`src/rtl/regfile_dump_reader_pkg.sv`:
```
// Shared definitions for the register-file dump engine: widths, register count
// and the dump sequencer state encoding.
package regfile_dump_reader_pkg;

   localparam int unsigned DATA_WIDTH    = 16;
   localparam int unsigned NUM_REGISTERS = 16;
   localparam int unsigned REG_ADDR_W    = $clog2(NUM_REGISTERS);

   typedef enum logic [2:0] {
      IDLE,
      HALT_WAIT,
      READ,
      SEND,
      FINISH
   } dump_state_t;

   // Holding the core is required while the file is being read or streamed.
   function automatic logic holds_core(input dump_state_t s);
      return (s == HALT_WAIT) || (s == READ) || (s == SEND);
   endfunction

endpackage

```
`src/rtl/regfile_dump_reader.sv`:
```
// Debug snapshot engine: halts the core, walks the register file through its
// read port and streams {index, value} words over a valid/ready link.
module regfile_dump_reader
   import regfile_dump_reader_pkg::*;
#(
   parameter int unsigned HALT_TIMEOUT = 255
) (
   input  logic                  clk,
   input  logic                  rst,
   input  logic                  start,
   output logic                  busy,
   output logic                  done,
   output logic                  error,
   output logic                  halt_req,
   input  logic                  halt_ack,
   output logic [REG_ADDR_W-1:0] rf_ra,
   input  logic [DATA_WIDTH-1:0] rf_rd,
   output logic [DATA_WIDTH-1:0] out_data,
   output logic [REG_ADDR_W-1:0] out_idx,
   output logic                  out_valid,
   input  logic                  out_ready,
   output logic                  out_last
);

   localparam int unsigned TIMER_W = (HALT_TIMEOUT > 1) ? $clog2(HALT_TIMEOUT) : 1;
   localparam logic [TIMER_W-1:0]    TIMER_LAST = TIMER_W'(HALT_TIMEOUT - 1);
   localparam logic [REG_ADDR_W-1:0] IDX_LAST   = REG_ADDR_W'(NUM_REGISTERS - 1);

   dump_state_t           state, state_n;
   logic [REG_ADDR_W-1:0] idx, idx_n;
   logic [TIMER_W-1:0]    timer, timer_n;
   logic                  error_n;
   logic [DATA_WIDTH-1:0] data_n;
   logic [REG_ADDR_W-1:0] oidx_n;

   // Next-state and next-datapath decode.
   always_comb begin
      state_n = state;
      idx_n   = idx;
      timer_n = timer;
      error_n = error;
      data_n  = out_data;
      oidx_n  = out_idx;
      case (state)
         IDLE: begin
            if (start) begin
               state_n = HALT_WAIT;
               error_n = 1'b0;
               timer_n = '0;
               idx_n   = '0;
            end
         end
         HALT_WAIT: begin
            if (halt_ack) begin
               state_n = READ;
            end else if (timer == TIMER_LAST) begin
               error_n = 1'b1;
               state_n = FINISH;
            end else begin
               timer_n = timer + TIMER_W'(1);
            end
         end
         READ: begin
            data_n  = rf_rd;
            oidx_n  = idx;
            state_n = SEND;
         end
         SEND: begin
            if (out_ready) begin
               if (idx == IDX_LAST) begin
                  state_n = FINISH;
               end else begin
                  idx_n   = idx + REG_ADDR_W'(1);
                  state_n = READ;
               end
            end
         end
         FINISH: begin
            state_n = IDLE;
         end
         default: begin
            state_n = IDLE;
         end
      endcase
   end

   // All outputs are registered from the next state so they line up with it.
   always_ff @(posedge clk or negedge rst) begin
      if (!rst) begin
         state     <= IDLE;
         idx       <= '0;
         timer     <= '0;
         error     <= 1'b0;
         busy      <= 1'b0;
         done      <= 1'b0;
         halt_req  <= 1'b0;
         out_valid <= 1'b0;
         out_last  <= 1'b0;
         out_data  <= '0;
         out_idx   <= '0;
         rf_ra     <= '0;
      end else begin
         state     <= state_n;
         idx       <= idx_n;
         timer     <= timer_n;
         error     <= error_n;
         busy      <= (state_n != IDLE);
         done      <= (state_n == FINISH);
         halt_req  <= holds_core(state_n);
         out_valid <= (state_n == SEND);
         out_last  <= (state_n == SEND) && (idx_n == IDX_LAST);
         out_data  <= data_n;
         out_idx   <= oidx_n;
         rf_ra     <= idx_n;
      end
   end

endmodule

```
`config.mk`:
```
export PLATFORM = asap7
export DESIGN_NAME = regfile_dump_reader
export DESIGN_NICKNAME = d
export VERILOG_FILES = /design/src/rtl/regfile_dump_reader_pkg.sv /design/src/rtl/regfile_dump_reader.sv
export SDC_FILE = /design/constraint.sdc
export NUM_CORES = 1
export LEC_CHECK = 0
export ABC_AREA = 1
export BUFFER_PORTS_ARGS = -buffer_cell BUFx2_ASAP7_75t_R
export CAP_MARGIN = 20
export CORE_ASPECT_RATIO = 0.5
export CORE_MARGIN = 0.5
export CORE_UTILIZATION = 55
export CORNER = BC
export DETAILED_ROUTE_END_ITERATION = 10
export GPL_ROUTABILITY_DRIVEN = 0
export PLACE_DENSITY_LB_ADDON = 0.25
export SYNTH_ARGS = -nofsm -noshare
export SYNTH_HDL_FRONTEND = slang
export SYNTH_SLANG_ARGS = --single-unit
```
`constraint.sdc`:
```
# times in ps, capacitances in fF
create_clock -name clk -period 250 [get_ports clk]
set_input_delay 62.5 -clock clk [delete_from_list [all_inputs] [get_ports clk]]
set_output_delay 62.5 -clock clk [all_outputs]
set_load 1 [all_outputs]
```
==> flow_summary_export.csv, run 1 <==
group,metric,value,unit
run_status,outcome,"finished clean",
yosys,synthCells,230,
detailed_routing,routed_wl,488,um
finish,final_cell_mix,"BUFx2, INVx1, DFFASRHQNx1, TIEHIx1, NOR2x1",
power_and_ir_drop,internal-power,0.645,mW
grt,grt_first_pass_wirelength,834,um
place,dpl_cell_area,38.7,um^2
floorplanning,die_area,76.5,um^2
detailed_routing,wire_per_inst,1.35,um
clock_network,cts_tree,"built",
timing,final-setup-viol-count,0,
power_and_ir_drop,p_leak,18.4,nW
min_path,worstHoldEndpoint,"out_data[0]",
finish,num_antenna_cells,0,
floorplanning,die_w,11.9,um
finish,syn_to_final_growth,21.5,%
floorplanning,num_rows,20,
setup_path,arrival,233,ps
detailed_routing,vias,2068,
detailed_routing,drc,0,
clock_network,htree_num_levels,2,
power_and_ir_drop,seqPwrFrac,36.4,%
power_and_ir_drop,pwr_density_cell,28300,nW/um^2
floorplanning,boundaryPins,51,
yosys,synth_area_per_cell,0.142,um^2
detailed_routing,vias_per_cell,5.71,
detailed_routing,top_layer_used,"M5",
yosys,synth.distinct_cells,24,
power_and_ir_drop,vdd_drop_max,15.1,mV
clock_network,cts_made_buffers,5,
place,place.port_buffers,50,
finish,fill_cells,310,
setup_path,r2r_end,"timer[0]",
finish,design_area,39.6,um^2
timing,worstMarginPinSlew,129,ps
timing,min_period,206,ps
timing,whs,31.9,ps
yosys,ys_ff_latch,40,
timing,period_share,82.3,%
place,post-dp-hpwl,383,um
min_path,hold_path.class,"primary input to flip-flop",
clock_network,postCtsSetupBuffers,0,
floorplanning,floorplan.initialDensity,55.8,%
setup_path,cp_max_fo,13,
grt,grt_max_degree,41,
clock_network,hold_buffers,0,
timing,finalMaxSlewViolations,0,
finish,multiInputGateArea,14.6,um^2
floorplanning,die_h,6.44,um
finish,ff_latch_area,15.2,um^2
setup_path,endpoint_kind,"flip-flop",
floorplanning,core,58.3,um^2
place,dp_slack,43.2,ps
detailed_routing,first_iter_violations,36,
grt,grt_overflow,0,
timing,worst_slack,44.2,ps
finish,layout_commonest_cell,"BUFx2",
setup_path,crit_type,"flip-flop to flip-flop",
detailed_routing,antenna_left,0,
timing,skew,2.16,ps
setup_path,rrSetupSlack,44,ps
setup_path,cp_slowest_cell,"DFFASRHQNx1",
min_path,worstHoldPathCells,2,
power_and_ir_drop,swShare,42.4,%
detailed_routing,dr_wl_m3,243,um
finish,nets,343,
power_and_ir_drop,p_comb_share,49.8,%
timing,relSlewSlack,59.6,%
clock_network,clock_latency,41,ps
grt,grt_util_all_layers,8.56,%
yosys,synth_area,32.6,um^2
yosys,yosysSeqAreaShare,46.6,%
detailed_routing,wl_m2,180,um
run,cap_violations,0,
setup_path,r2r_cells,6,
timing,fmax,4.86,GHz
setup_path,critPathRequiredTime,278,ps
finish,drive_gt1_share,28.0,%
grt,grt_pass1_vias,1983,
clock_network,cts_buffer_depth,2,
detailed_routing,first_pass_iters,3,
timing,hold_viol_final,0,
power_and_ir_drop,p_clk_share,13.8,%
timing,tns,0,ps
clock_network,clock-sinks,40,
clock_network,root_buffer,"BUFx4",
power_and_ir_drop,p_sw,0.474,mW
setup_path,r2r-start,"state[0]",
setup_path,worstSetupStartpointType,"flip-flop",
detailed_routing,dr_wl_m4,46,um
timing,rsz0062_at_grt,"no",
setup_path,crit_path_cell_trace,"AND2x2 > NAND2x2 > OAI21x1 > NAND2x2 > NAND2x1 > OAI21x1",
min_path,hp-start,"rf_rd[0]",
clock_network,cts_resized,0,
clock_network,path_clk_slew,17,ps
setup_path,critPathMaxStageDelay,60,ps
yosys,yosys_warnings,1,
-- logic make-up (layout without fill, tap and decap cells) --
logic type	after synthesis	after routing	share of synthesized area [%]
buf+inv	53	106	8.60
xor+xnor	5	5	2.46
compound gates	47	47	14.5
flops	40	40	46.6
simple gates	84	84	27.7
other cells	1	40	0.134
-- per-stage QoR --
step	power (mW)	util, %	instances
after detailed placement	0.972	66.4	355
final	1.12	67.9	362
after floorplan	0.856	-	269
after global placement	0.962	66.4	355
after global routing	1.16	67.9	362
after CTS	1.13	67.9	362
-- cell usage after synthesis, drive strengths merged --
library cell  count  area share (%)
INV              47             6.7
NAND2            28             9.5
OAI21            12             4.3
XOR2              4             2.0
NOR3              3             1.9
TIEHI             1            0.13
AND2              4             1.1
OR4               1            0.31
OR2               1            0.27
DFFASRHQN        40              47
BUF               6             1.9
NOR2             41              12
AOI21             7             2.5
OAI22             1            0.45
NAND3             6             3.0
XNOR2             1            0.49
AO21             27             7.3
-- routing by layer --
metal | vias to the layer above | track usage [%]
M4 | 30 | 2.57
M7 | - | 0
M6 | 0 | 0
M1 | 836 | -
M5 | 0 | 2.95
M3 | 103 | 17.8
M2 | 1099 | 18.9
-- worst max-delay path by stage --
stage / from / endpoint / slack, ps / cells past startpoint
CTS: state[1] / timer[0] / 46 / 6
global route: state[1] / out_data[7] / 40 / 6
detailed placement: start / timer[0] / 43 / 7
floorplan: state[0] / timer[4] / 67 / 7
global placement: start / timer[0] / 44 / 7
finish: state[0] / timer[0] / 44 / 6
-- power groups by stage --
stage / Sequential [mW] / Clock (mW) / Combinational, mW
after global routing: 0.413 / 0.165 / 0.583
after global placement: 0.412 / 0 / 0.551
after detailed placement: 0.414 / 0 / 0.558
after CTS: 0.408 / 0.157 / 0.560
after floorplan: 0.407 / 0 / 0.448
final: 0.408 / 0.155 / 0.557
-- flip-flops by register name (all words and copies together) (netlist names) --
name and cells:
out_idx 4, out_data 16, busy 1, out_valid 1
idx 4, error 1, out_last 1, state 2
timer 8, halt_req 1, done 1
-- worst max-delay path: cells and delay by family (launching register included) --
family | cells | cell delay, ps
flip-flops | 1 | 60
AO/OA/AOI/OAI | 2 | 28
AND/OR/NAND/NOR | 4 | 99
-- cell type report --
cell class                 instances  area share (%)
inverter                          47            5.49
tap                               40            2.95
clock buffer                       6            1.88
timing repair buffer              52            9.95
clock inverter                     1           0.221
multi-input combinational        136            36.8
sequential                        40            38.3
tie                               40            4.42
Note: power is estimated with default switching activity, not from simulation.
==> inputs of run 2 (changes only) <==
CORE_UTILIZATION = 50   (was 55)
clock period = 180 ps   (was 250 ps; I/O delays follow)
==> run 2 against run 1 <==
Design area rose by 4.5%; sequential power rose by 34%; final cell count rose by 5.2%; largest power group unchanged; highest routed layer unchanged.
==> flow_summary_export.csv, run 2 (same netlist as run 1, synthesis figures left out) <==
group,metric,value,unit
timing,worstMarginPinSlew,69.3,ps
setup_path,worstSetupStartpointType,"flip-flop",
finish,final_cell_mix,"BUFx2, INVx1, DFFASRHQNx1, TIEHIx1, NOR2x1",
power_and_ir_drop,power.total,1.64,mW
setup_path,endpoint_kind,"flip-flop",
finish,num_antenna_cells,0,
detailed_routing,first_pass_iters,3,
floorplanning,die_area,83.2,um^2
grt,grt_overflow,0,
floorplanning,num_rows,20,
setup_path,cp_max_fo,39,
timing,finalMaxSlewViolations,0,
timing,hold_viol_final,0,
clock_network,cts_made_buffers,5,
power_and_ir_drop,p_leak,20.4,nW
finish,nets,361,
clock_network,clock-sinks,40,
run_status,outcome,"finished clean",
power_and_ir_drop,p_sw,0.688,mW
setup_path,critPathRequiredTime,209,ps
finish,layout_commonest_cell,"BUFx2",
clock_network,cts_buffer_depth,2,
detailed_routing,dr_wl_m4,41,um
timing,skew,2.28,ps
setup_path,arrival,208,ps
detailed_routing,wire_per_inst,1.35,um
detailed_routing,first_iter_violations,75,
grt,grt_pass1_vias,2117,
floorplanning,floorplan.initialDensity,53.2,%
power_and_ir_drop,p_clk_share,13.0,%
grt,grt_first_pass_wirelength,885,um
timing,rsz0062_at_grt,"no",
clock_network,clock_latency,42,ps
detailed_routing,vias_per_cell,5.74,
setup_path,r2r_end,"out_idx[1]",
clock_network,cts_tree,"built",
timing,fmax,5.59,GHz
detailed_routing,wl_m2,189,um
setup_path,r2r-start,"state[1]",
detailed_routing,antenna_left,0,
timing,min_period,179,ps
detailed_routing,vias,2187,
setup_path,crit_type,"flip-flop to flip-flop",
finish,largestRegisters,"out_data x16, timer x8",
finish,syn_to_final_growth,27.0,%
place,post-dp-hpwl,405,um
setup_path,r2r_cells,6,
finish,largest_register_ffs,16,
place,place.port_buffers,50,
timing,period_share,99.5,%
grt,grt_max_degree,40,
clock_network,path_clk_slew,18,ps
clock_network,root_buffer,"BUFx4",
grt,grt_util_all_layers,8.38,%
floorplanning,die_h,6.71,um
detailed_routing,dr_wl_m3,255,um
detailed_routing,drc,0,
power_and_ir_drop,swShare,41.9,%
finish,regMostFlops,"out_data",
run,cap_violations,0,
power_and_ir_drop,seqPwrFrac,33.4,%
power_and_ir_drop,internal-power,0.952,mW
power_and_ir_drop,p_comb_share,53.6,%
timing,tns,0,ps
power_and_ir_drop,pwr_density_cell,39700,nW/um^2
setup_path,rrSetupSlack,1,ps
power_and_ir_drop,vdd_drop_max,9.65,mV
finish,fill_cells,324,
clock_network,htree_num_levels,2,
floorplanning,die_w,12.4,um
floorplanning,boundaryPins,51,
floorplanning,core,61.2,um^2
detailed_routing,routed_wl,514,um
finish,drive_gt1_share,32.3,%
min_path,hold_path.class,"primary input to asynchronous set/reset pin",
clock_network,hold_buffers,0,
timing,relSlewSlack,78.3,%
timing,final-setup-viol-count,0,
-- run 2: changes by cell type in the layout (fill, tap and decap cells not counted), sizes merged --
cell  change
BUF      +18
INV       +1
-- run 2: power by group through the flow --
stage / clock, mW / combinational (mW) / sequential (mW)
final: 0.214 / 0.878 / 0.547
after global routing: 0.229 / 0.919 / 0.554
after CTS: 0.219 / 0.866 / 0.549
after detailed placement: 0 / 0.859 / 0.557
after global placement: 0 / 0.847 / 0.554
after floorplan: 0 / 0.621 / 0.565
-- run 2: final cells by class --
type	instances	area, um^2	area share, %
sequential	40	15.2	36.7
multi-input combinational	136	14.6	35.2
timing repair buffer	70	5.66	13.7
inverter	47	2.19	5.29
tie	40	1.75	4.23
tap	40	1.17	2.82
clock buffer	6	0.685	1.66
clock inverter	2	0.175	0.423
-- run 2: worst max-delay path by stage --
stage             start    endpoint  slack [ps]  cells past startpoint
6_report       state[1]  out_idx[1]           1                      6
2_1_floorplan  state[0]    timer[4]        0.09                      7
3_3_place_gp   timer[0]    timer[0]           9                      9
5_1_grt        timer[0]    timer[0]        0.08                      9
3_5_place_dp   timer[0]    timer[0]           4                      9
4_1_cts            done        done         0.7                      2
-- run 2: layer usage --
layer  track usage, %  vias up  part of all wire, %
M1                  -      873                    -
M2               17.9     1151                   37
M3               17.7      126                   50
M4               2.20       37                  8.0
M5               3.58        0                  5.4
M6                  0        0                    0
M7                  0        -                    0
-- run 2: critical path, cell delays in order (launching register included) --
cell         delay, ps
DFFASRHQNx1         50
INVx2               13
NAND2x1             19
NOR2x1              18
BUFx6f              24
NOR2x1              13
AO21x1              13
-- run 2: repair_timing --
action,CTS,global route
setup buffers,1,4
pin swaps,0,1
endpoints found under the setup margin,1,12
resized for setup,0,2
-- run 2: stage by stage --
stage	utilization [%]	setup slack, ps	hold WS [ps]	instance area [um^2]	cells
after floorplan	-	0.0895	28.1	34.3	269
after global placement	65.2	9.27	52.5	39.9	368
after detailed placement	65.2	4.16	52.9	39.9	368
after CTS	66.8	0.711	10.1	40.9	377
after global routing	67.5	0.0828	9.55	41.3	381
final	67.5	0.983	9.55	41.3	381
==> inputs of run 3 (changes only) <==
CORE_MARGIN = default   (was 0.5)
CORE_UTILIZATION = 52   (was 50)
CTS_BUF_LIST = BUFx2_ASAP7_75t_R BUFx4_ASAP7_75t_R BUFx8_ASAP7_75t_R   (was default)
==> run 3 against run 2 <==
Design area hardly changed; sequential share of layout area about the same; first-iteration DRC count shrank 51%; die area grew 20%; routed wire length rose by 2.3%; utilization up 1.3 points; largest power group unchanged; non-clock buffer count grew 1; flip-flop and latch count is the same; via count is 0.91% lower; critical path type is now flip-flop to primary output.
==> flow_summary_export.csv, run 3 (same netlist as run 1, synthesis figures left out) <==
group,metric,value,unit
clock_network,hold_buffers,0,
timing,hold_viol_final,0,
run,cap_violations,0,
clock_network,clock-sinks,40,
timing,min_period,174,ps
power_and_ir_drop,swShare,41.9,%
finish,largestRegisters,"out_data x16, timer x8",
timing,final-setup-viol-count,0,
setup_path,arrival,129,ps
run_status,outcome,"finished clean",
grt,grt_pass1_vias,2107,
finish,nets,362,
detailed_routing,drc,0,
clock_network,cts_made_buffers,5,
min_path,hold_path.class,"primary input to flip-flop",
setup_path,crit_type,"flip-flop to primary output",
clock_network,root_buffer,"BUFx4",
power_and_ir_drop,p_leak,20.5,nW
timing,worstMarginPinSlew,140,ps
finish,layout_commonest_cell,"BUFx2",
grt,grt_util_all_layers,6.79,%
detailed_routing,antenna_left,0,
power_and_ir_drop,p_comb_share,53.2,%
floorplanning,floorplan.initialDensity,54.2,%
detailed_routing,top_layer_used,"M5",
detailed_routing,dr_wl_m4,40,um
finish,regMostFlops,"out_data",
finish,multiInputGateArea,14.6,um^2
clock_network,cts_tree,"built",
floorplanning,die_h,7.60,um
setup_path,endpoint_kind,"primary output",
finish,syn_to_final_growth,26.9,%
setup_path,worstSetupStartpointType,"flip-flop",
place,place_inst,366,
grt,grt_first_pass_wirelength,904,um
floorplanning,die_w,13.2,um
timing,finalMaxSlewViolations,0,
timing,period_share,96.8,%
detailed_routing,vias,2167,
place,post-dp-hpwl,408,um
grt,grt_overflow,0,
place,place.port_buffers,50,
power_and_ir_drop,vdd_drop_max,20.2,mV
timing,skew,2.88,ps
floorplanning,num_rows,20,
timing,tns,0,ps
finish,instances_no_fill,382,
finish,ff_latch_area,15.2,um^2
power_and_ir_drop,seqPwrFrac,33.6,%
floorplanning,core,60.1,um^2
place,dp_slack,7.56,ps
finish,num_antenna_cells,0,
grt,grt_max_degree,41,
clock_network,htree_num_levels,2,
detailed_routing,wire_per_inst,1.38,um
detailed_routing,first_pass_iters,2,
floorplanning,die_area,100,um^2
finish,largest_register_ffs,16,
power_and_ir_drop,p_clk_share,13.2,%
timing,worst_slack,5.70,ps
finish,drive_gt1_share,32.2,%
detailed_routing,vias_per_cell,5.67,
timing,relSlewSlack,56.1,%
setup_path,critPathRequiredTime,135,ps
clock_network,path_clk_slew,18,ps
setup_path,cp_max_fo,4,
power_and_ir_drop,internal-power,0.947,mW
finish,fill_cells,322,
timing,whs,13.3,ps
detailed_routing,routed_wl,526,um
clock_network,cts_buffer_depth,2,
power_and_ir_drop,power.total,1.63,mW
detailed_routing,wl_m2,196,um
timing,fmax,5.74,GHz
finish,final_cell_mix,"BUFx2, INVx1, DFFASRHQNx1, TIEHIx1, NOR2x1",
floorplanning,boundaryPins,51,
detailed_routing,first_iter_violations,37,
clock_network,clock_latency,43,ps
detailed_routing,dr_wl_m3,257,um
power_and_ir_drop,pwr_density_cell,39500,nW/um^2
power_and_ir_drop,p_sw,0.684,mW
## run 3: cell count changes in the layout (fill, tap and decap cells not counted), sizes merged
cell | before | now
BUF | 76 | 77
## run 3: worst paths after layout
kind / slack (ps) / depth (start not counted) / start / to
max: 6 / 2 / idx[1] / rf_ra[1]
min in group asynchronous: 22 / 1 / rst / timer[5]
max reg2reg: 6 / 8 / timer[0] / busy
min reg2reg: 53 / 2 / out_data[12] / out_data[12]
min: 13 / 2 / rf_rd[2] / out_data[2]
max in group asynchronous: 126 / 1 / rst / out_data[13]
## run 3: layer usage
layer | global-route usage [%] | up-vias
M1 | - | 875
M4 | 2.35 | 35
M7 | 0 | -
M6 | 0 | 0
M3 | 13.8 | 121
M2 | 14.5 | 1136
M5 | 2.87 | 0
## run 3: stage by stage
step                      area [um^2]  util, %
after floorplan                  34.3        -
after global placement           39.7     66.1
after detailed placement         39.7     66.1
after CTS                        40.6     67.7
after global routing             41.3     68.8
final                            41.3     68.8
## run 3: cell type report
| class | count | area share, % |
|---|---|---|
| clock buffer | 6 | 1.66 |
| tap | 40 | 2.82 |
| sequential | 40 | 36.7 |
| clock inverter | 2 | 0.423 |
| multi-input combinational | 136 | 35.2 |
| timing repair buffer | 71 | 13.7 |
| tie | 40 | 4.23 |
| inverter | 47 | 5.26 |
## run 3: power by group through the flow
stage / Sequential, mW / Clock, mW / Combinational (mW)
3_5_place_dp: 0.559 / 0 / 0.850
4_1_cts: 0.551 / 0.220 / 0.853
2_1_floorplan: 0.565 / 0 / 0.621
6_report: 0.548 / 0.216 / 0.867
3_3_place_gp: 0.557 / 0 / 0.842
5_1_grt: 0.555 / 0.229 / 0.913
## run 3: timing repair
action	CTS	global route
setup buffers	1	7
cloned	0	0
pin swaps	0	3
resized for setup	0	2
setup endpoints to repair	1	7
## run 3: worst max-delay path: stages, from the launching register on
cell and delay [ps]:
DFFASRHQNx1 52, INVx1 18, BUFx2 17
